==> src/rtl/down_counter_timer.sv <==
// Loadable down-counter/timer: counts enabled cycles from a loaded value to zero,
// pulses tc at terminal count, then either stops or reloads for periodic ticks.
module down_counter_timer #(
    parameter int WIDTH = 4
) (
    input  logic             clk,
    input  logic             rst,
    input  logic             load,
    input  logic [WIDTH-1:0] load_val,
    input  logic             en,
    input  logic             auto_reload,
    output logic [WIDTH-1:0] out,
    output logic             zero,
    output logic             tc,
    output logic             busy
);

    typedef enum logic {
        IDLE  = 1'b0,
        COUNT = 1'b1
    } state_t;

    state_t           state_q, state_d;
    logic [WIDTH-1:0] count_q, count_d;
    logic [WIDTH-1:0] reload_q, reload_d;
    logic             tc_q, tc_d;

    // State register; reset drops any pending tc and the stored reload value.
    always_ff @(posedge clk) begin
        if (rst) begin
            state_q  <= IDLE;
            count_q  <= '0;
            reload_q <= '0;
            tc_q     <= 1'b0;
        end else begin
            state_q  <= state_d;
            count_q  <= count_d;
            reload_q <= reload_d;
            tc_q     <= tc_d;
        end
    end

    // Next-state logic: load outranks counting, so a load on the terminal edge
    // suppresses that tc.
    always_comb begin
        state_d  = state_q;
        count_d  = count_q;
        reload_d = reload_q;
        tc_d     = 1'b0;

        if (load) begin
            count_d  = load_val;
            reload_d = load_val;
            state_d  = (load_val != '0) ? COUNT : IDLE;
        end else begin
            case (state_q)
                IDLE: begin
                    state_d = IDLE;
                end
                COUNT: begin
                    if (en) begin
                        // "<= 1" also guards the unreachable case of counting from 0.
                        if (count_q <= WIDTH'(1)) begin
                            tc_d = 1'b1;
                            if (auto_reload) begin
                                count_d = reload_q;
                            end else begin
                                count_d = '0;
                                state_d = IDLE;
                            end
                        end else begin
                            count_d = count_q - WIDTH'(1);
                        end
                    end
                end
                default: begin
                    state_d = IDLE;
                end
            endcase
        end
    end

    assign out  = count_q;
    assign zero = (count_q == '0);
    assign tc   = tc_q;
    assign busy = (state_q == COUNT);

endmodule

==> config.mk <==
export PLATFORM = asap7
export DESIGN_NAME = down_counter_timer
export DESIGN_NICKNAME = d
export VERILOG_FILES = /design/src/rtl/down_counter_timer.sv
export SDC_FILE = /design/constraint.sdc
export NUM_CORES = 1
export LEC_CHECK = 0
export BUFFER_PORTS_ARGS = -buffer_cell BUFx2_ASAP7_75t_R
export CORE_ASPECT_RATIO = 0.9
export CORE_MARGIN = 2.5
export CORE_UTILIZATION = 30
export CORNER = TC
export CTS_BUF_LIST = BUFx4_ASAP7_75t_R
export DETAILED_ROUTE_END_ITERATION = 8
export SLEW_MARGIN = 15
export SYNTH_ARGS = -nofsm -noshare
export SYNTH_HDL_FRONTEND = slang
export SYNTH_SLANG_ARGS = --single-unit
==> constraint.sdc <==
# times in ps, capacitances in fF
create_clock -name clk -period 220 [get_ports clk]
set_input_delay 44 -clock clk [delete_from_list [all_inputs] [get_ports clk]]
set_output_delay 44 -clock clk [all_outputs]
set_load 2 [all_outputs]
==> asap7_excerpts/config.mk <==
# Excerpt of asap7/config.mk
# A value set with ?= is a default, which the design's own settings replace.
export DONT_USE_CELLS          = *x1p*_ASAP7* *xp*_ASAP7*
export DONT_USE_CELLS          += SDF* ICG*
export MIN_ROUTING_LAYER       ?= M2
export MIN_CLK_ROUTING_LAYER   ?= M4
export MAX_ROUTING_LAYER       ?= M7
==> asap7_excerpts/tech.lef <==
# Excerpt of asap7/lef/asap7_tech_1x_201209.lef
LAYER M1
  TYPE ROUTING ;
  DIRECTION VERTICAL ;
  PITCH 0.036 ;
  WIDTH 0.018 ;
END M1
LAYER M2
  TYPE ROUTING ;
  DIRECTION HORIZONTAL ;
  WIDTH 0.018 ;
  PITCH 0.045 0.036 ;
END M2
LAYER M3
  TYPE ROUTING ;
  DIRECTION VERTICAL ;
  PITCH 0.036 ;
  WIDTH 0.018 ;
END M3
LAYER M4
  TYPE ROUTING ;
  DIRECTION HORIZONTAL ;
  PITCH 0.048 ;
  WIDTH 0.024 ;
END M4
LAYER M5
  TYPE ROUTING ;
  DIRECTION VERTICAL ;
  PITCH 0.048 ;
  WIDTH 0.024 ;
END M5
LAYER M6
  TYPE ROUTING ;
  DIRECTION HORIZONTAL ;
  PITCH 0.064 ;
  WIDTH 0.032 ;
END M6
LAYER M7
  TYPE ROUTING ;
  DIRECTION VERTICAL ;
  PITCH 0.064 ;
  WIDTH 0.032 ;
  TYPE ROUTING ;
  DIRECTION VERTICAL ;
END M7
# Excerpt of asap7/lef/asap7sc7p5t_28_R_1x_220121a.lef
SITE asap7sc7p5t
  CLASS CORE ;
  SIZE 0.054 BY 0.270 ;
END asap7sc7p5t
==> asap7_excerpts/setRC.tcl <==
# Excerpt of asap7/setRC.tcl
# kohm/um and fF/um, for estimates until the routed wires are extracted.
set_layer_rc -layer M2 -resistance 4.62311E-02 -capacitance 1.84542E-01
set_layer_rc -layer M3 -resistance 3.63251E-02 -capacitance 1.53955E-01
set_layer_rc -layer M4 -resistance 2.03083E-02 -capacitance 1.89434E-01
set_layer_rc -layer M5 -resistance 1.93005E-02 -capacitance 1.71593E-01
set_layer_rc -layer M6 -resistance 1.18619E-02 -capacitance 1.76146E-01
set_layer_rc -layer M7 -resistance 1.25311E-02 -capacitance 1.47030E-01
set_wire_rc -signal -resistance 3.23151E-02 -capacitance 1.73323E-01
set_wire_rc -clock -resistance 5.13971E-02 -capacitance 1.44549E-01
==> asap7_excerpts/cells.lib <==
/* An excerpt, not the whole library; the values are those that the flow read. It holds, for a
   selection of cell families, the type with the most instances after synthesis of run 1. Some cells
   of the worst setup path after layout of run 1 are included. Delay tables are given for some arcs
   of that path, cut to the rows and columns near its slews and loads. The other tables are samples,
   cut to their first index points. Units and nominal conditions, the same in each file, are given
   once. Everything else is left out. */
/* asap7/lib/NLDM/asap7sc7p5t_INVBUF_RVT_TT_nldm_220122.lib.gz */
library (asap7sc7p5t_INVBUF_RVT_TT_nldm_211120) {
  delay_model : table_lookup;
  capacitive_load_unit (1,ff);
  leakage_power_unit : "1pW";
  time_unit : "1ps";
  voltage_unit : "1V";
  input_threshold_pct_fall : 50;
  input_threshold_pct_rise : 50;
  nom_temperature : 25;
  nom_voltage : 0.7;
  output_threshold_pct_fall : 50;
  output_threshold_pct_rise : 50;
  slew_lower_threshold_pct_fall : 10;
  slew_lower_threshold_pct_rise : 10;
  slew_upper_threshold_pct_fall : 90;
  slew_upper_threshold_pct_rise : 90;
  operating_conditions (PVT_0P7V_25C) {
    process : 1;
    temperature : 25;
    voltage : 0.7;
  }
  lu_table_template (delay_template_7x7_x1) {
    variable_1 : input_net_transition;
    variable_2 : total_output_net_capacitance;
  }
  cell (BUFx6f_ASAP7_75t_R) {
    area : 0.1458;
    pin (Y) {
      direction : output;
      function : "A";
      max_capacitance : 184.32;
      timing () {
        related_pin : "A";
        timing_sense : positive_unate;
        timing_type : combinational;
        cell_fall (delay_template_7x7_x1) {
          index_1 ("5, 10");
          index_2 ("2.88, 5.76, 11.52");
          values ( \
            "15.8558, 18.1043, 21.8641", \
            "17.6858, 19.9362, 23.7036" \
          );
        }
      }
    }
    pin (A) {
      direction : input;
      capacitance : 1.20287;
    }
  }
  cell (INVx1_ASAP7_75t_R) {
    area : 0.04374;
    leakage_power () {
      value : 51.1588;
    }
    pin (Y) {
      direction : output;
      function : "!A";
      max_capacitance : 46.08;
    }
    pin (A) {
      direction : input;
      capacitance : 0.619928;
    }
  }
}
/* asap7/lib/NLDM/asap7sc7p5t_OA_RVT_TT_nldm_211120.lib.gz */
library (asap7sc7p5t_OA_RVT_TT_nldm_211120) {
  cell (OA21x2_ASAP7_75t_R) {
    area : 0.10206;
    leakage_power () {
      value : 177.822;
    }
    pin (Y) {
      direction : output;
      function : "(A1 * B) + (A2 * B)";
      max_capacitance : 92.16;
    }
    pin (A1) {
      direction : input;
      capacitance : 0.554684;
    }
    pin (A2) {
      direction : input;
      capacitance : 0.584891;
    }
    pin (B) {
      direction : input;
      capacitance : 0.572654;
    }
  }
}
/* asap7/lib/NLDM/asap7sc7p5t_SEQ_RVT_TT_nldm_220123.lib */
library (asap7sc7p5t_SEQ_RVT_TT_nldm_220123) {
  lu_table_template (delay_template_7x7) {
    variable_1 : input_net_transition;
    variable_2 : total_output_net_capacitance;
  }
  power_lut_template (passive_power_template_7x1) {
    variable_1 : input_transition_time;
  }
  cell (DFFHQNx1_ASAP7_75t_R) {
    area : 0.2916;
    leakage_power () {
      value : 229.737;
    }
    pin (QN) {
      direction : output;
      function : "IQN";
      max_capacitance : 46.08;
      timing () {
        related_pin : "CLK";
        timing_sense : non_unate;
        timing_type : rising_edge;
        cell_fall (delay_template_7x7) {
          index_1 ("5, 10, 20, 40");
          index_2 ("1.44, 2.88");
          values ( \
            "50.6291, 58.9449", \
            "52.3665, 60.6831", \
            "55.6394, 63.9543", \
            "61.2689, 69.5821" \
          );
        }
      }
    }
    pin (CLK) {
      direction : input;
      capacitance : 0.474736;
      internal_power () {
        when : "(!D * !QN)";
        fall_power (passive_power_template_7x1) {
          index_1 ("5, 10, 20");
          values ( \
            "0.573837, 0.570405, 0.564506" \
          );
        }
      }
    }
    pin (D) {
      direction : input;
      capacitance : 0.558822;
    }
    ff (IQN,IQNN) {
      clocked_on : "CLK";
      next_state : "!D";
    }
  }
}
/* asap7/lib/NLDM/asap7sc7p5t_SIMPLE_RVT_TT_nldm_211120.lib.gz */
library (asap7sc7p5t_SIMPLE_RVT_TT_nldm_211120) {
  lu_table_template (delay_template_7x7_x1) {
    variable_1 : input_net_transition;
    variable_2 : total_output_net_capacitance;
  }
  cell (AND2x4_ASAP7_75t_R) {
    area : 0.1458;
    pin (Y) {
      direction : output;
      function : "(A * B)";
      max_capacitance : 184.32;
      timing () {
        related_pin : "B";
        timing_sense : positive_unate;
        timing_type : combinational;
        cell_fall (delay_template_7x7_x1) {
          index_1 ("10, 20");
          index_2 ("2.88, 5.76");
          values ( \
            "19.9531, 23.0185", \
            "23.5853, 26.6441" \
          );
        }
      }
    }
    pin (A) {
      direction : input;
      capacitance : 1.02282;
    }
    pin (B) {
      direction : input;
      capacitance : 0.986417;
    }
  }
  cell (AND3x4_ASAP7_75t_R) {
    area : 0.20412;
    pin (Y) {
      direction : output;
      function : "(A * B * C)";
      max_capacitance : 184.32;
      timing () {
        related_pin : "C";
        timing_sense : positive_unate;
        timing_type : combinational;
        cell_fall (delay_template_7x7_x1) {
          index_1 ("20, 40");
          index_2 ("2.88, 5.76, 11.52");
          values ( \
            "32.6941, 36.2217, 41.9898", \
            "40.268, 43.7682, 49.546" \
          );
        }
      }
    }
    pin (A) {
      direction : input;
      capacitance : 0.994911;
    }
    pin (B) {
      direction : input;
      capacitance : 0.952843;
    }
    pin (C) {
      direction : input;
      capacitance : 0.984791;
    }
  }
  cell (NAND2x1_ASAP7_75t_R) {
    area : 0.08748;
    leakage_power () {
      value : 91.2355;
    }
    pin (Y) {
      direction : output;
      function : "(!A) + (!B)";
      max_capacitance : 46.08;
    }
    pin (A) {
      direction : input;
      capacitance : 0.990183;
    }
    pin (B) {
      direction : input;
      capacitance : 0.990331;
    }
  }
  cell (NOR2x1_ASAP7_75t_R) {
    area : 0.08748;
    leakage_power () {
      value : 82.0628;
    }
    pin (Y) {
      direction : output;
      function : "(!A * !B)";
      max_capacitance : 46.08;
    }
    pin (A) {
      direction : input;
      capacitance : 1.00136;
    }
    pin (B) {
      direction : input;
      capacitance : 1.01718;
    }
  }
}
# Use of the excerpt's cells after synthesis of run 1
[synth_cells_by_type]
columns = ["cell", "count", "area_um2"]
rows = [
  ["DFFHQNx1", 10, 2.916],
  ["INVx1", 9, 0.394],
  ["OA21x2", 7, 0.714],
  ["NAND2x1", 7, 0.612],
  ["NOR2x1", 5, 0.437],
  ["BUFx6f", 2, 0.292],
  ["types not in the excerpt (19)", 33, 3.572],
  ["total", 73, 8.938],
]

# Worst setup path after layout of run 1, arc by arc
# Loads are pin plus wire capacitance. Wire resistance can move a delay away from a plain table lookup.
[layout_path_start]
kind = "flip-flop to output port"
launch_clk_at_ps = 48.4
[layout_path_arcs]
columns = ["cell", "pins", "edge_in_out", "wire_delay_in_ps", "input_transition_ps", "fanout", "load_cap_fF", "arc_delay_ps"]
rows = [
  ["DFFHQNx1", "CLK -> QN", "rise -> fall", 0.0, 17.0, 2, 1.75, 56.4],
  ["AND3x4", "C -> Y", "fall -> fall", 0.1, 27.5, 2, 1.97, 34.4],
  ["AND2x4", "B -> Y", "fall -> fall", 0.2, 10.5, 1, 1.26, 18.4],
  ["BUFx6f", "A -> Y", "fall -> fall", 0.1, 7.8, 1, 2.20, 16.3],
]
[layout_path_end]
arrival_time_ps = 174.4
required_time_ps = 176.0
path_slack_ps = 1.6

==> results_dict.tcl, run 1 <==
set metrics [dict create \
    r2r-start "out[1]$_SDFFE_PP0P_" \
    cpPeakStageDelay_ps 56 \
    m3_length_um 100 \
    outcome "finished clean" \
    synthesis.nets 82 \
    syn_to_final_growth_pct 42.4 \
    use_m2_pct 5.38 \
    fmax_ghz 4.58 \
    period_needed_ps 218 \
    antenna_cells 0 \
    synthDistinctLibCells 25 \
    wirelength_um 229 \
    fp-row-count 18 \
    slew_viol_final 0 \
    cap_violations 0 \
    worstRegToRegCells 6 \
    synth_common_cells "10 x DFFHQNx1, 9 x INVx1, 7 x NAND2x1, 7 x OA21x2" \
    synth_async_sr_flop_share_pct 0 \
    p_int_uw 111 \
    die_x_um 10.8 \
    io_buffers 15 \
    relSlewSlack_pct 85.0 \
    synthCells 73 \
    io_pins 16 \
    m2Wirelength_um 92 \
    cp_max_fo 2 \
    synth-main-ff-cell "DFFHQNx1" \
    use_m4_pct 2.44 \
    placed_area_um2 10.8 \
    seqPwrFrac_pct 38.3 \
    route.m4.wl_um 32 \
    core-area_um2 27.6 \
    synth_seq_area_share_pct 32.6 \
    gr-total-overflow 0 \
    slowest_stage "DFFHQNx1" \
    cts_sinks 10 \
    p_leak_nw 11.3 \
    cts_tree "built" \
    crit_chain "AND3x4, AND2x4, BUFx6f" \
    ir_drop_mv 4.77 \
    placed_cells 122 \
    gp_routability_congestion 0.450 \
    drtIter0Drc 5 \
    synth_top_area_share_pct 32.6 \
    syn_area_um2 8.94 \
    rsz0062_at_grt "yes" \
    synth.area.top_cells "DFFHQNx1 33%, OA21x2 8.0%, NAND2x1 6.9%" \
    cts_buffers 3 \
    postCtsHoldBufs 0 \
    fp.dieH_um 10.2 \
    num_vias 735 \
    clkPwrFrac_pct 29.9 \
    place.detailed.hpwl_um 173 \
    grt_pass1_wl_um 352 \
    first_pass_iters 2 \
    end_kind "output port" \
    period_share_pct 99.3 \
    path_clk_slew_ps 17 \
    startpoint "out[1]$_SDFFE_PP0P_" \
    die-area_um2 109 \
    cts_root_buf "BUFx4" \
    synth_top_area_cell "DFFHQNx1" \
    cts_max_level 1 \
    clock_skew_ps 2.09 \
    grt_util_m3_pct 4.49 \
    remaining_drc_errors 0 \
    instances_no_fill 137 \
    top_usage_layer "M2" \
    synth.ff_latch_count 10 \
    drive_above_1_share_pct 55.4 \
    crit_type "register to output port" \
    reg2reg_slack_ps 5 \
    yosysWarnings 1 \
    grt_max_degree 8 \
    hp-class "input pin to register" \
    r2r_end "out[3]$_SDFFE_PP0P_" \
    start_kind "register" \
    viasPerCell 5.36 \
    cp.required_ps 176 \
    finalInstanceArea_um2 12.7 \
    groute.usage.overall_pct 2.62 \
    clockBufferDepth 2 \
    hold_viol 0 \
    nets 111 \
    setup_viol 0 \
    power_switching_uw 46.7 \
    drtAntennaViolNets 0 \
    crit_arrival_ps 174 \
    synth_area_per_cell_um2 0.122 \
    grt_pass1_vias 716 \
    worst_slew_pin_slew_ps 48.1 \
    crit_end "zero" \
    power_density_nw_per_um2 12400 \
    final.fill_count 173 \
    combPwrFrac_pct 31.8 \
    start_util_pct 32.4 \
    switching_share_pct 29.6 \
    clock_latency_ps 48 \
    wl_per_cell_um 1.67 \
    synth_most_common_cell "DFFHQNx1" \
]
[critical path, delay by kind of cell, from the launching register on]
family,cells,cell delay [ps]
buffers and inverters,1,16
AND/OR/NAND/NOR,2,53
flip-flops,1,56
[power by group through the flow]
stage / logic, mW / registers, mW / clock network, mW
floorplan: 0.0285 / 0.0618 / 0
global placement: 0.0351 / 0.0637 / 0
detailed placement: 0.0351 / 0.0637 / 0
CTS: 0.0455 / 0.0603 / 0.0472
global route: 0.0523 / 0.0604 / 0.0496
finish: 0.0501 / 0.0603 / 0.0470
[registers in the layout (all words and copies together), names as in the netlist]
register / count
busy: 1
out: 4
reload_q: 4
tc: 1
[what timing repair did]
action                                 CTS  global route
setup endpoints to repair                3             5
setup buffers                            6             5
resized for setup                       11             8
endpoints found under the hold margin    0             0
pin swaps                                1             0
[worst min path at each step]
stage                                        start                        to  cells past startpoint  slack (ps)
final                                          rst       out[3]$_SDFFE_PP0P_                      2          17
after CTS                                      rst       out[3]$_SDFFE_PP0P_                      2          17
after floorplan                        load_val[3]       out[3]$_SDFFE_PP0P_                      2          54
after global routing                           rst       out[3]$_SDFFE_PP0P_                      2          17
after detailed placement  reload_q[0]$_SDFFE_PP0P_  reload_q[0]$_SDFFE_PP0P_                      2          69
after global placement    reload_q[2]$_SDFFE_PP0P_  reload_q[2]$_SDFFE_PP0P_                      2          69
[placed cells by master, fill, tap and decap left out, types with 4 or more instances in the layout]
master	synthesis	layout
OA211x2	5	5
BUFx2	2	11
BUFx3	0	13
NAND2x1	7	7
NOR2x1	5	5
OA21x2	7	7
BUFx6f	2	5
DFFHQNx1	10	9
AO21x1	4	4
INVx1	9	7
[metal layers]
| layer | part of all wire [%] | up-vias |
|---|---|---|
| M6 | 0 | 0 |
| M2 | 40 | 383 |
| M4 | 14 | 7 |
| M3 | 44 | 38 |
| M5 | 1.3 | 0 |
| M1 | - | 307 |
| M7 | 0 | - |
[logic make-up after synthesis]
kind of cell	after synthesis	synth area share [%]
and+or+nand+nor	22	22.8
DFF	10	32.6
AOI/OAI and AO/OA	25	32.5
buffers and inverters	16	12.1
[cell type report]
type | instances | area (um2) | share of cell area [%]
Clock buffer | 3 | 0.306 | 2.41
Clock inverter | 1 | 0.0583 | 0.458
Inverter | 11 | 0.583 | 4.58
Multi-Input combinational cell | 47 | 5.13 | 40.3
Sequential cell | 10 | 2.93 | 23.0
Tap cell | 36 | 1.05 | 8.25
Timing Repair Buffer | 29 | 2.67 | 21.0
[per-stage QoR]
| stage | power [mW] | setup WS, ps | util (%) | hold WS [ps] | TNS [ps] |
|---|---|---|---|---|---|
| finish | 0.157 | 1.60 | 46.2 | 16.8 | 0 |
| global route | 0.162 | -3.63 | 46.2 | 16.5 | -4.48 |
| CTS | 0.153 | 0.375 | 43.9 | 16.9 | 0 |
| detailed placement | 0.0988 | 14.0 | 39.4 | 69.3 | 0 |
| global placement | 0.0987 | 14.3 | 39.4 | 68.8 | 0 |
| floorplan | 0.0903 | 25.2 | - | 54.2 | 0 |
(Power assumes the default switching activity.)
==> inputs of run 2 (changes only) <==
--- a/config.mk
+++ b/config.mk
@@ -13,2 +13,3 @@
 export CTS_BUF_LIST = BUFx4_ASAP7_75t_R
+export CTS_CLUSTER_SIZE = 8
 export DETAILED_ROUTE_END_ITERATION = 8
==> constraint.sdc (replaced) <==
# times in ps, capacitances in fF
create_clock -name clk -period 240 [get_ports clk]
set_input_delay 48 -clock clk [delete_from_list [all_inputs] [get_ports clk]]
set_output_delay 48 -clock clk [all_outputs]
set_load 10 [all_outputs]
==> run 2 against run 1 <==
  * Sequential share of layout area is 1.5 points higher
  * Clock skew shrank 0.31 ps
  * Highest routed layer unchanged
  * Worst setup slack better by 2.0 ps
  * Routed wire length fell by 8.3%
  * Critical path depth stayed put
  * Via count is 4.1% lower
  * Global-route usage is 0.25 points lower
  * Largest power group unchanged
  * Flip-flop and latch count unchanged
  * Total power down 6.9%
  * Hold slack better by 4.8 ps
==> results_dict.tcl, run 2 (synthesis results as in run 1) <==
set metrics [dict create \
    io_pins 16 \
    io_buffers 15 \
    wl_per_cell_um 1.59 \
    first_pass_iters 2 \
    p_leak_nw 9.89 \
    period_needed_ps 236 \
    startpoint "out[2]$_SDFFE_PP0P_" \
    fp.dieH_um 10.2 \
    groute.usage.overall_pct 2.37 \
    reg2reg_slack_ps 25 \
    gp_routability_congestion 0.448 \
    ir_drop_mv 4.68 \
    p_total_uw 147 \
    worstRegToRegCells 6 \
    hold_viol 0 \
    cp.required_ps 192 \
    cpPeakStageDelay_ps 61 \
    cts_max_level 1 \
    viasPerCell 5.34 \
    post-route-util_pct 43.4 \
    grt_pass1_wl_um 324 \
    fmax_ghz 4.23 \
    num_vias 705 \
    finalInstanceArea_um2 12.0 \
    cts_root_buf "BUFx4" \
    cp_max_fo 3 \
    crit_arrival_ps 188 \
    cap_violations 0 \
    antenna_cells 0 \
    end_kind "output port" \
    slew_viol_final 0 \
    outcome "finished clean" \
    clockBufferDepth 2 \
    cts_buffers 3 \
    core-area_um2 27.6 \
    wirelength_um 210 \
    nets 106 \
    crit_chain "AND3x4, AND2x4, BUFx6f" \
    drtIter0Drc 16 \
    worst_slew_pin_slew_ps 55.4 \
    cts_tree "built" \
    slowest_stage "DFFHQNx1" \
    die_x_um 10.8 \
    cts_sinks 10 \
    path_clk_slew_ps 17 \
    setup_slack_ps 3.62 \
    drive_above_1_share_pct 50.0 \
    crit_type "register to output port" \
    r2r-start "out[1]$_SDFFE_PP0P_" \
    relSlewSlack_pct 82.7 \
    gr-total-overflow 0 \
    start_kind "register" \
    start_util_pct 32.4 \
    power_density_nw_per_um2 12200 \
    layout_common_cells "12 x BUFx2, 11 x BUFx3, 9 x INVx1, 9 x DFFHQNx1" \
    setup_viol 0 \
    remaining_drc_errors 0 \
    r2r_end "out[2]$_SDFFE_PP0P_" \
    final_common_cell "BUFx2" \
    crit_end "zero" \
    clock_skew_ps 1.78 \
    grt_max_degree 11 \
    period_share_pct 98.5 \
    preCtsSetupSlack_ps 13.6 \
    place.detailed.hpwl_um 166 \
    die-area_um2 109 \
    placed_area_um2 10.8 \
    grt_pass1_vias 667 \
    syn_to_final_growth_pct 33.9 \
    drtAntennaViolNets 0 \
    hp-class "input pin to register" \
    clock_latency_ps 48 \
    fp-row-count 18 \
]
==> run 2: cell types whose count changed in the layout (fill, tap and decap cells not counted), sizes merged <==
cell  before  now
BUF       32   27
==> run 2: cell type report <==
class / count / area, um2
Sequential cell: 10 / 2.93
Clock buffer: 3 / 0.306
Tap cell: 36 / 1.05
Timing Repair Buffer: 24 / 1.98
Multi-Input combinational cell: 47 / 5.12
Clock inverter: 1 / 0.0583
Inverter: 11 / 0.525
Fill cell: 156 / 15.6
==> run 2: power by group <==
| group | internal [mW] | leakage (nW) | switching [mW] | total [mW] |
|---|---|---|---|---|
| Clock | 0.0235 | 0.409 | 0.0192 | 0.0427 |
| Combinational | 0.0216 | 7.17 | 0.0262 | 0.0478 |
| Sequential | 0.0528 | 2.31 | 0.00330 | 0.0561 |
==> run 2: worst min-delay path by stage <==
| stage | start | cells after the start | slack, ps | endpoint |
|---|---|---|---|---|
| detailed placement | reload_q[2]$_SDFFE_PP0P_ | 2 | 69 | reload_q[2]$_SDFFE_PP0P_ |
| global route | rst | 2 | 23 | out[3]$_SDFFE_PP0P_ |
| finish | rst | 2 | 22 | out[3]$_SDFFE_PP0P_ |
| global placement | reload_q[2]$_SDFFE_PP0P_ | 2 | 68 | reload_q[2]$_SDFFE_PP0P_ |
| floorplan | load_val[3] | 2 | 58 | out[3]$_SDFFE_PP0P_ |
| CTS | rst | 2 | 23 | out[3]$_SDFFE_PP0P_ |
==> run 2: timing repair <==
action / 4_1_cts / 5_1_grt
setup endpoints to repair: 3 / 3
pin swaps: 0 / 1
setup buffers: 4 / 2
gates resized for setup: 6 / 3
hold buffers: 0 / 0
==> run 2: per-layer routing <==
layer / part of all wire [%] / track usage, % / wire [um]
M2: 43 / 5.18 / 91
M3: 40 / 3.69 / 84
M4: 14 / 2.36 / 29
M5: 2.4 / 0.571 / 5
M6: 0 / 0 / 0
M7: 0 / 0 / 0
==> run 2: critical path, delay by kind of cell, from the launching register on <==
family / cells / cell delay, ps
and+or+nand+nor: 2 / 56
DFF: 1 / 61
buffers and inverters: 1 / 22
==> run 2: stage by stage <==
step / TNS, ps / hold slack [ps] / std cells
after floorplan: 0 / 58.2 / 73
after global placement: 0 / 68.5 / 122
after detailed placement: 0 / 69.3 / 122
after CTS: 0 / 22.6 / 130
after global routing: -0.538 / 23.4 / 132
final: 0 / 21.6 / 132
==> inputs of run 3 (changes only) <==
REMOVE_ABC_BUFFERS = 1   (was default)
==> run 3 against run 2 <==
  * Cell area down 2.6%
  * Count of clock-buffer cells in the layout unchanged
  * Largest power group unchanged
  * Die area unchanged
  * Critical path type unchanged
  * Hold slack worse by 0.67 ps
  * Clock skew up 0.44 ps
  * Flip-flop and latch count unchanged
==> results_dict.tcl, run 3 (synthesis results as in run 1) <==
set metrics [dict create \
    instances_no_fill 129 \
    cap_violations 0 \
    setup_slack_ps 3.75 \
    power_switching_uw 47.5 \
    start_kind "register" \
    io_buffers 15 \
    drtAntennaViolNets 0 \
    combPwrFrac_pct 31.3 \
    period_needed_ps 236 \
    grt_pass1_wl_um 324 \
    ir_drop_mv 5.35 \
    preCtsSetupSlack_ps 22.6 \
    gp_routability_congestion 0.454 \
    clockBufferDepth 2 \
    die_x_um 10.8 \
    io_pins 16 \
    cts_root_buf "BUFx4" \
    relSlewSlack_pct 83.7 \
    setup_viol 0 \
    remaining_drc_errors 0 \
    core-area_um2 27.6 \
    hold_viol 0 \
    wirelength_um 203 \
    hp-class "input pin to register" \
    crit_arrival_ps 188 \
    switching_share_pct 33.3 \
    wl_per_cell_um 1.57 \
    worst_slew_pin_slew_ps 52.3 \
    crit_chain "AND3x2, AND2x2, BUFx6f" \
    end_kind "output port" \
    start_util_pct 32.4 \
    syn_to_final_growth_pct 30.5 \
    viasPerCell 5.41 \
    grt_max_degree 10 \
    path_clk_slew_ps 15 \
    cts_sinks 10 \
    groute.usage.overall_pct 2.34 \
    die-area_um2 109 \
    cts_buffers 3 \
    first_pass_iters 2 \
    cts_max_level 1 \
    reg2reg_slack_ps 25 \
    period_share_pct 98.4 \
    postCtsHoldBufs 0 \
    fp.dieH_um 10.2 \
    num_vias 698 \
    seqPwrFrac_pct 39.1 \
    final.fill_count 153 \
    slowest_stage "DFFHQNx1" \
    rsz0062_at_grt "yes" \
    p_leak_nw 9.64 \
    outcome "finished clean" \
    final_common_cell "BUFx2" \
    cts_tree "built" \
    place.detailed.hpwl_um 161 \
    antenna_cells 0 \
    multi_input_area_um2 4.96 \
    layout_common_cells "13 x BUFx2, 9 x DFFHQNx1, 8 x INVx1" \
    seq_area_um2 2.93 \
    clock_latency_ps 48 \
    gr-total-overflow 0 \
    clock_skew_ps 2.22 \
    crit_type "register to output port" \
    grt_pass1_vias 698 \
    placed_cells 122 \
    drive_above_1_share_pct 49.5 \
    p_int_uw 95.0 \
    power_density_nw_per_um2 12200 \
    cp.required_ps 192 \
    nets 103 \
    cp_max_fo 4 \
    slew_viol_final 0 \
    drtIter0Drc 4 \
    fmax_ghz 4.23 \
    cpPeakStageDelay_ps 56 \
    fp-row-count 18 \
    clkPwrFrac_pct 29.6 \
]
run 3: per-stage QoR:
| stage | power [mW] | util, % | hold WS [ps] | instance area, um2 | TNS [ps] |
|---|---|---|---|---|---|
| 2_1_floorplan | 0.0859 | - | 42.7 | 8.38 | 0 |
| 3_3_place_gp | 0.0983 | 39.4 | 67.8 | 10.8 | 0 |
| 3_5_place_dp | 0.0983 | 39.4 | 67.7 | 10.8 | 0 |
| 4_1_cts | 0.142 | 42.1 | 20.6 | 11.6 | -0.0308 |
| 5_1_grt | 0.146 | 42.3 | 21.4 | 11.7 | -0.636 |
| 6_report | 0.142 | 42.3 | 21.0 | 11.7 | 0 |
run 3: layer usage:
layer | track usage (%) | wire (um) | up-vias
M7 | 0 | 0 | -
M6 | 0 | 0 | 0
M5 | 0.724 | 6 | 0
M4 | 1.76 | 26 | 8
M3 | 4.00 | 85 | 44
M2 | 5.05 | 84 | 355
M1 | - | - | 291
run 3: worst paths after layout:
path / from / to / cells after the start
max: out[2]$_SDFFE_PP0P_ / zero / 3
min: rst / out[3]$_SDFFE_PP0P_ / 2
max reg2reg: out[2]$_SDFFE_PP0P_ / out[3]$_SDFFE_PP0P_ / 6
min reg2reg: reload_q[2]$_SDFFE_PP0P_ / reload_q[2]$_SDFFE_PP0P_ / 2
run 3: layout make-up:
type                       instances  share of cell area, %
clock buffer                       3                   2.63
clock inverter                     1                  0.500
inverter                          11                   4.63
multi-input combinational         47                   42.5
sequential                        10                   25.1
tap                               36                   9.00
timing repair buffer              21                   15.6
run 3: power by group through the flow:
stage | combinational [mW] | sequential, mW | clock (mW)
6_report | 0.0446 | 0.0557 | 0.0422
5_1_grt | 0.0463 | 0.0558 | 0.0438
4_1_cts | 0.0438 | 0.0557 | 0.0423
3_5_place_dp | 0.0406 | 0.0577 | 0
3_3_place_gp | 0.0408 | 0.0576 | 0
2_1_floorplan | 0.0277 | 0.0582 | 0
run 3: what timing repair did:
item	in CTS	in global routing
setup buffers	3	0
cloned	0	0
resized for setup	6	3
endpoints found under the setup margin	3	2
run 3: worst max-delay path: cells and delay by family, from the launching register on:
family	cells	cell delay [ps]
and+or+nand+nor	2	61
buffers and inverters	1	22
DFF	1	56
